**config.mk**
```make
export PLATFORM = ihp-sg13g2
export DESIGN_NAME = complement_to_magni_serial
export DESIGN_NICKNAME = d
export VERILOG_FILES = /design/src/rtl/complement_to_magni_serial.sv
export SDC_FILE = /design/constraint.sdc
export NUM_CORES = 1
export LEC_CHECK = 0
export ABC_AREA = 1
export BUFFER_PORTS_ARGS = -buffer_cell sg13g2_buf_2
export CORE_UTILIZATION = 24
export DETAILED_ROUTE_END_ITERATION = 7
export GPL_TIMING_DRIVEN = 0
export PLACE_DENSITY = 0.46
export SLEW_MARGIN = 20
export SYNTH_ARGS = -nofsm -noshare
export SYNTH_HDL_FRONTEND = slang
export SYNTH_SLANG_ARGS = --single-unit
```
**constraint.sdc**
```tcl
create_clock -name clk -period 2 [get_ports clk]
set_input_delay 0.3 -clock clk [delete_from_list [all_inputs] [get_ports clk]]
set_output_delay 0.3 -clock clk [all_outputs]
set_load 0.01 [all_outputs]
```
**src/rtl/complement_to_magni_serial.sv**
```systemverilog
// ---------------------------------------------------------------------------
// complement_to_magni_serial
//
// Converts a WIDTH-bit two's-complement word into sign-magnitude form.
// Non-negative words pass straight through. Negative words are negated
// bit-serially, LSB first, by copying bits up to and including the first 1
// and inverting every bit after it. No WIDTH-wide adder is used.
//
// Ports:
//   clk        rising-edge clock
//   rst_n      asynchronous active-low reset
//   in_valid   compl holds a word to convert
//   in_ready   block can accept a word this cycle (state is IDLE)
//   compl      two's-complement operand
//   out_valid  magni/ovf hold a result
//   out_ready  downstream accepts the result this cycle
//   magni      sign-magnitude result, bit WIDTH-1 is the sign
//   ovf        input was the most negative value (not representable)
//   busy       conversion in progress (state is not IDLE)
// ---------------------------------------------------------------------------
module complement_to_magni_serial #(
  parameter int WIDTH = 5
) (
  input  logic             clk,
  input  logic             rst_n,
  input  logic             in_valid,
  output logic             in_ready,
  input  logic [WIDTH-1:0] compl,
  output logic             out_valid,
  input  logic             out_ready,
  output logic [WIDTH-1:0] magni,
  output logic             ovf,
  output logic             busy
);

  typedef enum logic [1:0] {IDLE, SHIFT, DONE} state_t;

  // Counter must hold 0..WIDTH-2; keep at least one bit when WIDTH is 2.
  localparam int CW = (WIDTH > 2) ? $clog2(WIDTH - 1) : 1;
  localparam logic [CW-1:0] LAST = CW'(WIDTH - 2);

  state_t           state;
  logic [WIDTH-2:0] shreg;
  logic [WIDTH-2:0] result;
  logic [CW-1:0]    cnt;
  logic             seen_one;

  logic             b;
  logic             res_bit;
  logic [WIDTH-1:0] res_ext;
  logic [WIDTH-2:0] result_next;
  logic             seen_next;

  // One step of the serial negation. The new bit enters from the MSB side,
  // so after WIDTH-1 steps the first processed bit has reached the LSB.
  // Building res_ext first keeps the shift legal even when WIDTH is 2.
  always_comb begin
    b           = shreg[0];
    res_bit     = seen_one ? ~b : b;
    res_ext     = {res_bit, result};
    result_next = res_ext[WIDTH-1:1];
    seen_next   = seen_one | b;
  end

  assign in_ready = (state == IDLE);
  assign busy     = (state != IDLE);

  // Control FSM and datapath. magni/ovf only change when a finished result
  // is loaded, so they stay stable while DONE waits for out_ready.
  always_ff @(posedge clk or negedge rst_n) begin
    if (!rst_n) begin
      state     <= IDLE;
      shreg     <= '0;
      result    <= '0;
      cnt       <= '0;
      seen_one  <= 1'b0;
      magni     <= '0;
      ovf       <= 1'b0;
      out_valid <= 1'b0;
    end else begin
      case (state)
        IDLE: begin
          if (in_valid) begin
            shreg    <= compl[WIDTH-2:0];
            result   <= '0;
            cnt      <= '0;
            seen_one <= 1'b0;
            if (compl[WIDTH-1]) begin
              state <= SHIFT;
            end else begin
              state     <= DONE;
              magni     <= compl;
              ovf       <= 1'b0;
              out_valid <= 1'b1;
            end
          end
        end
        SHIFT: begin
          shreg    <= shreg >> 1;
          result   <= result_next;
          seen_one <= seen_next;
          cnt      <= cnt + 1'b1;
          // No 1 anywhere in the low bits means the input was 100..0,
          // whose magnitude does not fit; result_next is then all zero.
          if (cnt == LAST) begin
            state     <= DONE;
            magni     <= {1'b1, result_next};
            ovf       <= ~seen_next;
            out_valid <= 1'b1;
          end
        end
        DONE: begin
          if (out_ready) begin
            state     <= IDLE;
            out_valid <= 1'b0;
          end
        end
        default: begin
          state     <= IDLE;
          out_valid <= 1'b0;
        end
      endcase
    end
  end

endmodule

```
==> results of run 1 <==
-- through the flow --
step                cells  total power, mW  util [%]
floorplan             109             1.08         -
global placement      126             1.21      27.8
detailed placement    131             1.23      28.4
CTS                   137             1.41      29.5
global route          137             1.49      29.5
finish                137             1.39      29.5
-- cells by family (layout without fill, tap and decap cells) --
logic type	after synthesis	in the layout
simple gates	57	57
flops	19	19
buf+inv	17	45
compound gates	16	16
-- cells in the final DEF (no fill, tap or decap) --
cell type	n
dfrbpq_1	19
nor3_1	3
buf_8	1
buf_2	18
inv_1	13
inv_4	1
buf_4	6
inv_2	1
a21o_1	1
and2_1	1
a21oi_1	3
nand2b_2	1
nand2_2	11
nor2_2	2
nor2_1	8
nand3_1	2
nand2_1	29
o21ai_1	12
buf_1	5
-- state kept, by name, summed over array words and instances (netlist names) --
signal     flops
cnt            2
magni          5
out_valid      1
ovf            1
result         3
seen_one       1
shreg          4
state          2
-- cell usage after synthesis --
| master | number | area share [%] |
|---|---|---|
| dfrbpq_1 | 19 | 55 |
| buf_8 | 1 | 1.4 |
| inv_4 | 1 | 0.64 |
| nor3_1 | 3 | 1.6 |
| o21ai_1 | 12 | 6.4 |
| inv_2 | 1 | 0.43 |
| nand2_1 | 29 | 12 |
| nor2_2 | 2 | 1.3 |
| a21o_1 | 1 | 0.75 |
| nand2_2 | 11 | 7.1 |
| nand3_1 | 2 | 1.1 |
| nand2b_2 | 1 | 0.86 |
| buf_2 | 1 | 0.54 |
| inv_1 | 12 | 3.9 |
| buf_4 | 1 | 0.86 |
| a21oi_1 | 3 | 1.6 |
| and2_1 | 1 | 0.54 |
| nor2_1 | 8 | 3.4 |
-- final timing paths --
| path | end | depth (start not counted) | slack, ps |
|---|---|---|---|
| min reg2reg | magni[4] | 2 | 290 |
| min | magni[4] | 2 | 290 |
| max reg2reg | magni[0] | 8 | 900 |
| min in group asynchronous | result[3] | 2 | 430 |
| max | magni[0] | 8 | 900 |
| max in group asynchronous | magni[2] | 3 | 1270 |
-- report_power, final --
| group | switching [mW] | internal, mW |
|---|---|---|
| sequential | 0.0635 | 0.732 |
| combinational | 0.233 | 0.183 |
| clock | 0.0880 | 0.0934 |
-- layer usage --
| layer | wire, um | GRT usage [%] |
|---|---|---|
| Metal2 | 1430 | 7.05 |
| Metal5 | 0 | 0 |
| Metal3 | 1420 | 5.82 |
| Metal4 | 15 | 0 |
-- worst reg2reg max path, stage by stage (launching register included) --
cell and delay (ps):
dfrbpq_1 260, inv_2 70, nand2_1 60, buf_4 110, buf_1 180, nand2_1 130, o21ai_1 60, nand2_1 80
nand2_2 40
-- layout make-up --
| cell class | count | share of cell area, % |
|---|---|---|
| flip-flops and latches | 19 | 47.5 |
| multi-input cells | 73 | 32.1 |
| repair buffers | 22 | 9.73 |
| inverters | 14 | 4.26 |
| clock buffers | 5 | 3.71 |
| plain buffers | 3 | 2.41 |
| clock inverters | 1 | 0.278 |
==> flow_metrics.env, run 1 <==
export IMPL_status="finished, final reports clean"
export IMPL_holdCritPathClass="flop to flop"
export IMPL_drtPass1Iterations=4
export IMPL_setup_tns_ps=0
export IMPL_yosysWarnings=1
export IMPL_crit_family="buffers and inverters"
export IMPL_multiInputGateArea_sq_um=628
export IMPL_drv_fanout=0
export IMPL_vias=710
export IMPL_core_area_sq_um=6630
export IMPL_placed_cell_area_sq_um=1880
export IMPL_drt_wl_total_um=2860
export IMPL_rsz0062_at_grt="false"
export IMPL_first_global_vias=768
export IMPL_final_hold_viol_count=0
export IMPL_synth_comb_area_leader="simple AND/OR/NAND/NOR gates"
export IMPL_cts_root_buf="buf_4"
export IMPL_wire_per_inst_um=20.9
export IMPL_yosys_area_share_simple_pct=28.4
export IMPL_antennaDiodeCount=0
export IMPL_startpoint_type="flop"
export IMPL_synth_compound_area_share_pct=8.81
export IMPL_grt_pass1_wl_um=4640
export IMPL_cp_startpoint="state[1]"
export IMPL_r2r_start="state[1]"
export IMPL_synth_area_sq_um=1690
export IMPL_post_cts_resized=0
export IMPL_hold_ws_ps=287
export IMPL_dp_slack_ps=922
export IMPL_fmax_mhz=909
export IMPL_post_cts_setup_buffer_count=0
export IMPL_clk_latency_ps=190
export IMPL_setup_viol=0
export IMPL_power_density_nw_per_um2=711
export IMPL_min_period_over_period_pct=55.0
export IMPL_syn2layout_area_growth_pct=15.9
export IMPL_path_cells="inv_2, nand2_1, buf_4, buf_1, nand2_1, o21ai_1, nand2_1, nand2_2"
export IMPL_drc=0
export IMPL_ioPinCount=18
export IMPL_cpMaxStageDelayCell="dfrbpq_1"
export IMPL_dr_first_iter_drc_count=49
export IMPL_final_seq_area_sq_um=931
export IMPL_ir_drop_mv=4.37
export IMPL_nFillCells=474
export IMPL_syn_inst=109
export IMPL_finClkSkew_ps=6.33
export IMPL_synth_seq_area_share_pct=55.1
export IMPL_clock_sinks=19
export IMPL_finalInstanceArea_sq_um=1960
export IMPL_cts_buffers=5
export IMPL_finalCriticalPeriod_ps=1100
export IMPL_num_tap_cells=0
export IMPL_path_clk_slew_ps=40
export IMPL_synth_nets=118
export IMPL_grt_antenna_before_repair=0
export IMPL_crit_type="flop to flop"
export IMPL_hpwl_um=2290
export IMPL_worst_path_buf_inv=3
export IMPL_grt_max_degree=9
export IMPL_maxCapViolCount=0
export IMPL_grt_overflow=0
export IMPL_cp_required_ps=2070
export IMPL_viasPerCell=5.18
export IMPL_p_leak_nw=296
export IMPL_start_util_pct=25.5
export IMPL_drive_above_1_share_pct=29.9
export IMPL_grtUsageTotal_pct=3.19
export IMPL_slew_headroom_pct=89.4
export IMPL_path_common_cell="nand2_1"
export IMPL_clock_path_buffers=2
export IMPL_routabilityCongestion=0.460
export IMPL_ant_nets=0
export IMPL_fin_ws_ps=900
export IMPL_tightestPinTransition_ps=265
export IMPL_die_h_um=119
export IMPL_numPortBuffers=17
export IMPL_cts_max_level=2
export IMPL_cts_tree="done"
export IMPL_muxShareOfSynthArea_pct=0
export IMPL_report_final_slew_viol_count=0
export IMPL_nets=147
export IMPL_holdCritStartpoint="magni[4]"
export IMPL_fp_dieArea_sq_um=14100
export IMPL_max_stage_delay_ps=260
export IMPL_rows=21
export IMPL_worstPathMaxFanout=8
export IMPL_syn_area_per_cell_sq_um=15.5
export IMPL_end_kind="flop"
export IMPL_synth_seq_cells=19
export IMPL_synthXorXnorAreaFrac_pct=0
export IMPL_arrival_ps=1170
export IMPL_synth_cell_type_count=18
export IMPL_cts_hold_buf=0
export IMPL_die_width_um=119
(Power assumes the default switching activity.)
==> run 2: changes to the inputs <==
Settings changed: PLACE_DENSITY 0.46 to 0.47.
Clock period 2 ns to 0.91 ns, I/O delays scaled along.
==> flow_metrics.env, run 2 (synthesized netlist as in run 1, its figures left out) <==
export IMPL_cts_buffers=5
export IMPL_p_leak_nw=292
export IMPL_clock_path_buffers=2
export IMPL_routabilityCongestion=0.458
export IMPL_ant_nets=0
export IMPL_ir_drop_mv=7.98
export IMPL_maxCapViolCount=0
export IMPL_p_comb_share_pct=33.9
export IMPL_grt_max_degree=9
export IMPL_wire_per_inst_um=20.8
export IMPL_drt_wl_total_um=3060
export IMPL_finalInstanceArea_sq_um=2090
export IMPL_grt_pass1_wl_um=4830
export IMPL_finClkSkew_ps=3.33
export IMPL_slew_headroom_pct=90.8
export IMPL_layout_cells_non_filler=147
export IMPL_p_int_mw=2.32
export IMPL_tightestPinTransition_ps=231
export IMPL_pwr_share_clk_pct=12.0
export IMPL_core_area_sq_um=6630
export IMPL_grt_overflow=0
export IMPL_power_switching_mw=0.903
export IMPL_cts_max_level=2
export IMPL_path_clk_slew_ps=40
export IMPL_layout_cells_most_common="nand2_1"
export IMPL_status="finished, final reports clean"
export IMPL_setup_viol=0
export IMPL_vias=779
export IMPL_post_route_util_pct=31.5
export IMPL_cts_root_buf="buf_4"
export IMPL_top_regs="magni x5, shreg x4, result x3"
export IMPL_fin_ws_ps=28.5
export IMPL_viasPerCell=5.30
export IMPL_report_final_slew_viol_count=0
export IMPL_r2r_start="state[0]"
export IMPL_nets=157
export IMPL_crit_type="flop to flop"
export IMPL_num_tap_cells=0
export IMPL_dr_first_iter_drc_count=43
export IMPL_drtPass1Iterations=3
export IMPL_reg2reg_slack_ps=30
export IMPL_die_h_um=119
export IMPL_grt_antenna_before_repair=0
export IMPL_holdCritPathClass="primary input to flop"
export IMPL_holdCritStartpoint="compl[3]"
export IMPL_first_global_vias=797
export IMPL_rows=21
export IMPL_hold_depth=3
export IMPL_r2r_cells=5
export IMPL_top_register="magni"
export IMPL_drv_fanout=0
export IMPL_finalCriticalPeriod_ps=882
export IMPL_power_density_nw_per_um2=1540
export IMPL_start_util_pct=25.5
export IMPL_drc=0
export IMPL_cp_required_ps=970
export IMPL_numPortBuffers=17
export IMPL_cts_tree="done"
export IMPL_ioPinCount=18
export IMPL_p_sw_share_pct=28.0
export IMPL_dp_slack_ps=-184
export IMPL_fmax_mhz=1130
export IMPL_die_width_um=119
export IMPL_fp_dieArea_sq_um=14100
export IMPL_cts_hold_buf=0
export IMPL_dp_cells=131
export IMPL_startpoint_type="flop"
export IMPL_finalPower_mw=3.23
export IMPL_clock_sinks=19
export IMPL_p_seq_share_pct=54.1
export IMPL_clk_latency_ps=180
export IMPL_final_cell_mix="nand2_1 (22), buf_2 (19), nand2_2 (18)"
export IMPL_end_kind="flop"
export IMPL_drive_above_1_share_pct=36.7
export IMPL_min_period_over_period_pct=96.9
export IMPL_grtUsageTotal_pct=3.17
export IMPL_syn2layout_area_growth_pct=23.6
export IMPL_placed_cell_area_sq_um=1880
export IMPL_largest_reg_flops=5
export IMPL_hpwl_um=2320
export IMPL_arrival_ps=940
export IMPL_worstPathMaxFanout=7
export IMPL_final_hold_viol_count=0
export IMPL_timing_rr_end="shreg[3]"
export IMPL_hold_path_end="shreg[3]"
export IMPL_antennaDiodeCount=0
run 2: cell count changes in the layout (fill, tap and decap cells not counted), sizes merged:
cell / delta
buf: +10
run 2: critical path, cell delays in order, from the launching register on:
cell,delay [ps]
dfrbpq_2,230
buf_1,80
o21ai_1,200
buf_2,150
nand2_1,50
o21ai_1,40
run 2: layout make-up:
type | instances | area [sq um]
multi-input cells | 73 | 657
inverters | 14 | 83.5
flip-flops and latches | 19 | 934
fillers | 460 | 4540
clock buffers | 5 | 72.6
plain buffers | 3 | 47.2
repair buffers | 32 | 288
clock inverters | 1 | 5.44
run 2: power by group through the flow:
stage	registers (mW)	clock network, mW	logic [mW]
2_1_floorplan	1.77	0	0.601
3_3_place_gp	1.76	0	0.907
3_5_place_dp	1.77	0	0.938
4_1_cts	1.75	0.401	0.992
5_1_grt	1.78	0.440	1.23
6_report	1.75	0.386	1.09
run 2: how the worst max path moves through the flow:
stage,start,end,slack [ps]
after global placement,state[0],magni[3],-30
after detailed placement,state[1],shreg[2],-180
after global routing,state[0],shreg[3],-10
after floorplan,state[0],magni[0],120
after CTS,state[1],shreg[1],3
final,state[0],shreg[3],30
run 2: repair_timing:
| action | in CTS | in global routing |
|---|---|---|
| pin swaps | 0 | 2 |
| gates resized for setup | 7 | 8 |
| setup endpoints to repair | 10 | 12 |
| gates cloned | 0 | 0 |
| setup buffers | 2 | 8 |
run 2: stage by stage:
step / hold slack [ps] / setup TNS [ps]
5_1_grt: 151 / -12.4
2_1_floorplan: 234 / 0
3_5_place_dp: 282 / -1370
6_report: 155 / 0
3_3_place_gp: 277 / -109
4_1_cts: 152 / 0
run 2: routing by layer:
| layer | global-route usage, % | part of all wire [%] | wire (um) |
|---|---|---|---|
| Metal5 | 0 | 0 | 0 |
| Metal4 | 0 | 4.5 | 139 |
| Metal3 | 5.20 | 42 | 1280 |
| Metal2 | 7.76 | 54 | 1640 |
==> run 3: changes to the inputs <==
Settings changed: CORE_ASPECT_RATIO set to 1.1.
==> flow_metrics.env, run 3 (synthesized netlist as in run 1, its figures left out) <==
export IMPL_nets=153
export IMPL_grt_pass1_wl_um=4770
export IMPL_drive_above_1_share_pct=35.0
export IMPL_numPortBuffers=17
export IMPL_min_period_over_period_pct=92.7
export IMPL_clk_latency_ps=190
export IMPL_grt_overflow=0
export IMPL_ant_nets=0
export IMPL_ir_drop_mv=10.3
export IMPL_num_tap_cells=0
export IMPL_clock_sinks=19
export IMPL_multiInputGateArea_sq_um=642
export IMPL_layout_cells_most_common="nand2_1"
export IMPL_tightestPinTransition_ps=240
export IMPL_setup_tns_ps=0
export IMPL_finalCriticalPeriod_ps=843
export IMPL_dp_slack_ps=-171
export IMPL_vias=773
export IMPL_grt_antenna_before_repair=0
export IMPL_slew_headroom_pct=90.4
export IMPL_drt_wl_total_um=3160
export IMPL_maxCapViolCount=0
export IMPL_nFillCells=467
export IMPL_routabilityCongestion=0.445
export IMPL_startpoint_type="flop"
export IMPL_finClkSkew_ps=6.01
export IMPL_report_final_slew_viol_count=0
export IMPL_placed_cell_area_sq_um=1880
export IMPL_top_regs="magni x5, shreg x4, result x3"
export IMPL_end_kind="flop"
export IMPL_fin_ws_ps=66.8
export IMPL_dp_cells=131
export IMPL_drtPass1Iterations=4
export IMPL_syn2layout_area_growth_pct=22.4
export IMPL_dr_first_iter_drc_count=30
export IMPL_die_width_um=115
export IMPL_top_register="magni"
export IMPL_cts_max_level=2
export IMPL_hpwl_um=2400
export IMPL_start_util_pct=25.5
export IMPL_wire_per_inst_um=22.1
export IMPL_grtUsageTotal_pct=3.13
export IMPL_largest_reg_flops=5
export IMPL_ioPinCount=18
export IMPL_p_leak_nw=291
export IMPL_cp_required_ps=990
export IMPL_first_global_vias=821
export IMPL_crit_type="flop to flop"
export IMPL_clock_path_buffers=2
export IMPL_final_hold_viol_count=0
export IMPL_cts_tree="done"
export IMPL_rows=22
export IMPL_die_h_um=123
export IMPL_antennaDiodeCount=0
export IMPL_drc=0
export IMPL_core_area_sq_um=6630
export IMPL_setup_viol=0
export IMPL_final_cell_mix="nand2_1 (26), buf_2 (18), dfrbpq_1 (17)"
export IMPL_fmax_mhz=1190
export IMPL_finalPower_mw=3.23
export IMPL_final_seq_area_sq_um=934
export IMPL_viasPerCell=5.41
export IMPL_cts_hold_buf=0
export IMPL_cts_root_buf="buf_4"
export IMPL_status="finished, final reports clean"
export IMPL_grt_max_degree=9
export IMPL_holdCritPathClass="primary input to flop"
export IMPL_cts_buffers=5
export IMPL_worstPathMaxFanout=8
export IMPL_finalInstanceArea_sq_um=2070
export IMPL_layout_cells_non_filler=143
export IMPL_drv_fanout=0
export IMPL_arrival_ps=920
export IMPL_power_density_nw_per_um2=1560
export IMPL_fp_dieArea_sq_um=14100
export IMPL_path_clk_slew_ps=40
[run 3: cell types whose count changed in the layout (fill, tap and decap cells not counted)]
| cell | before | now |
|---|---|---|
| buf_1 | 12 | 8 |
| nand2_1 | 22 | 26 |
| nand2_2 | 18 | 14 |
| buf_8 | 2 | 4 |
| buf_2 | 19 | 18 |
| buf_4 | 7 | 6 |
[run 3: cell type report]
cell class | count | area share [%]
clock buffers | 5 | 3.51
flip-flops and latches | 19 | 45.2
inverters | 14 | 4.04
repair buffers | 28 | 13.2
plain buffers | 3 | 2.72
multi-input cells | 73 | 31.1
clock inverters | 1 | 0.263
[run 3: where the power goes]
part	switching [mW]	total, mW	internal [mW]
sequential	0.138	1.75	1.62
clock	0.194	0.399	0.205
combinational	0.566	1.07	0.507
total	0.897	3.23	2.33
[run 3: critical path: stages, from the launching register on]
cell and delay [ps]:
dfrbpq_2 220, inv_2 50, nand2_2 70, buf_8 90
buf_8 80, nor2_1 70, nor2_1 40, nand2_1 40
nand2_1 50, nand2_1 30
[run 3: metrics by stage]
step | hold slack [ps] | utilization (%)
after detailed placement | 277 | 28.4
after CTS | 149 | 30.0
final | 148 | 31.2
after global placement | 275 | 27.8
after floorplan | 234 | -
after global routing | 159 | 31.2
[run 3: what timing repair did]
| item | 4_1_cts | 5_1_grt |
|---|---|---|
| endpoints found under the setup margin | 11 | 10 |
| pin swaps | 0 | 2 |
| setup buffers | 1 | 5 |
| gates resized for setup | 7 | 5 |
[run 3: path summary, 6_finish.rpt]
kind | depth (start not counted) | slack [ps] | endpoint | start
min in group asynchronous | 2 | 280 | state[1] | rst_n
max in group asynchronous | 3 | 310 | magni[3] | rst_n
worst max-delay path | 9 | 70 | out_valid | state[1]
worst min register to register | 2 | 290 | magni[4] | magni[4]
worst min-delay path | 3 | 150 | shreg[3] | compl[3]
worst max register to register | 9 | 70 | out_valid | state[1]
[run 3: per-layer routing]
layer,GRT usage [%],up-vias,wire (um)
Metal3,5.28,13,1380
Metal5,0,-,0
Metal1,-,423,-
Metal2,7.20,337,1720
Metal4,0.191,0,61
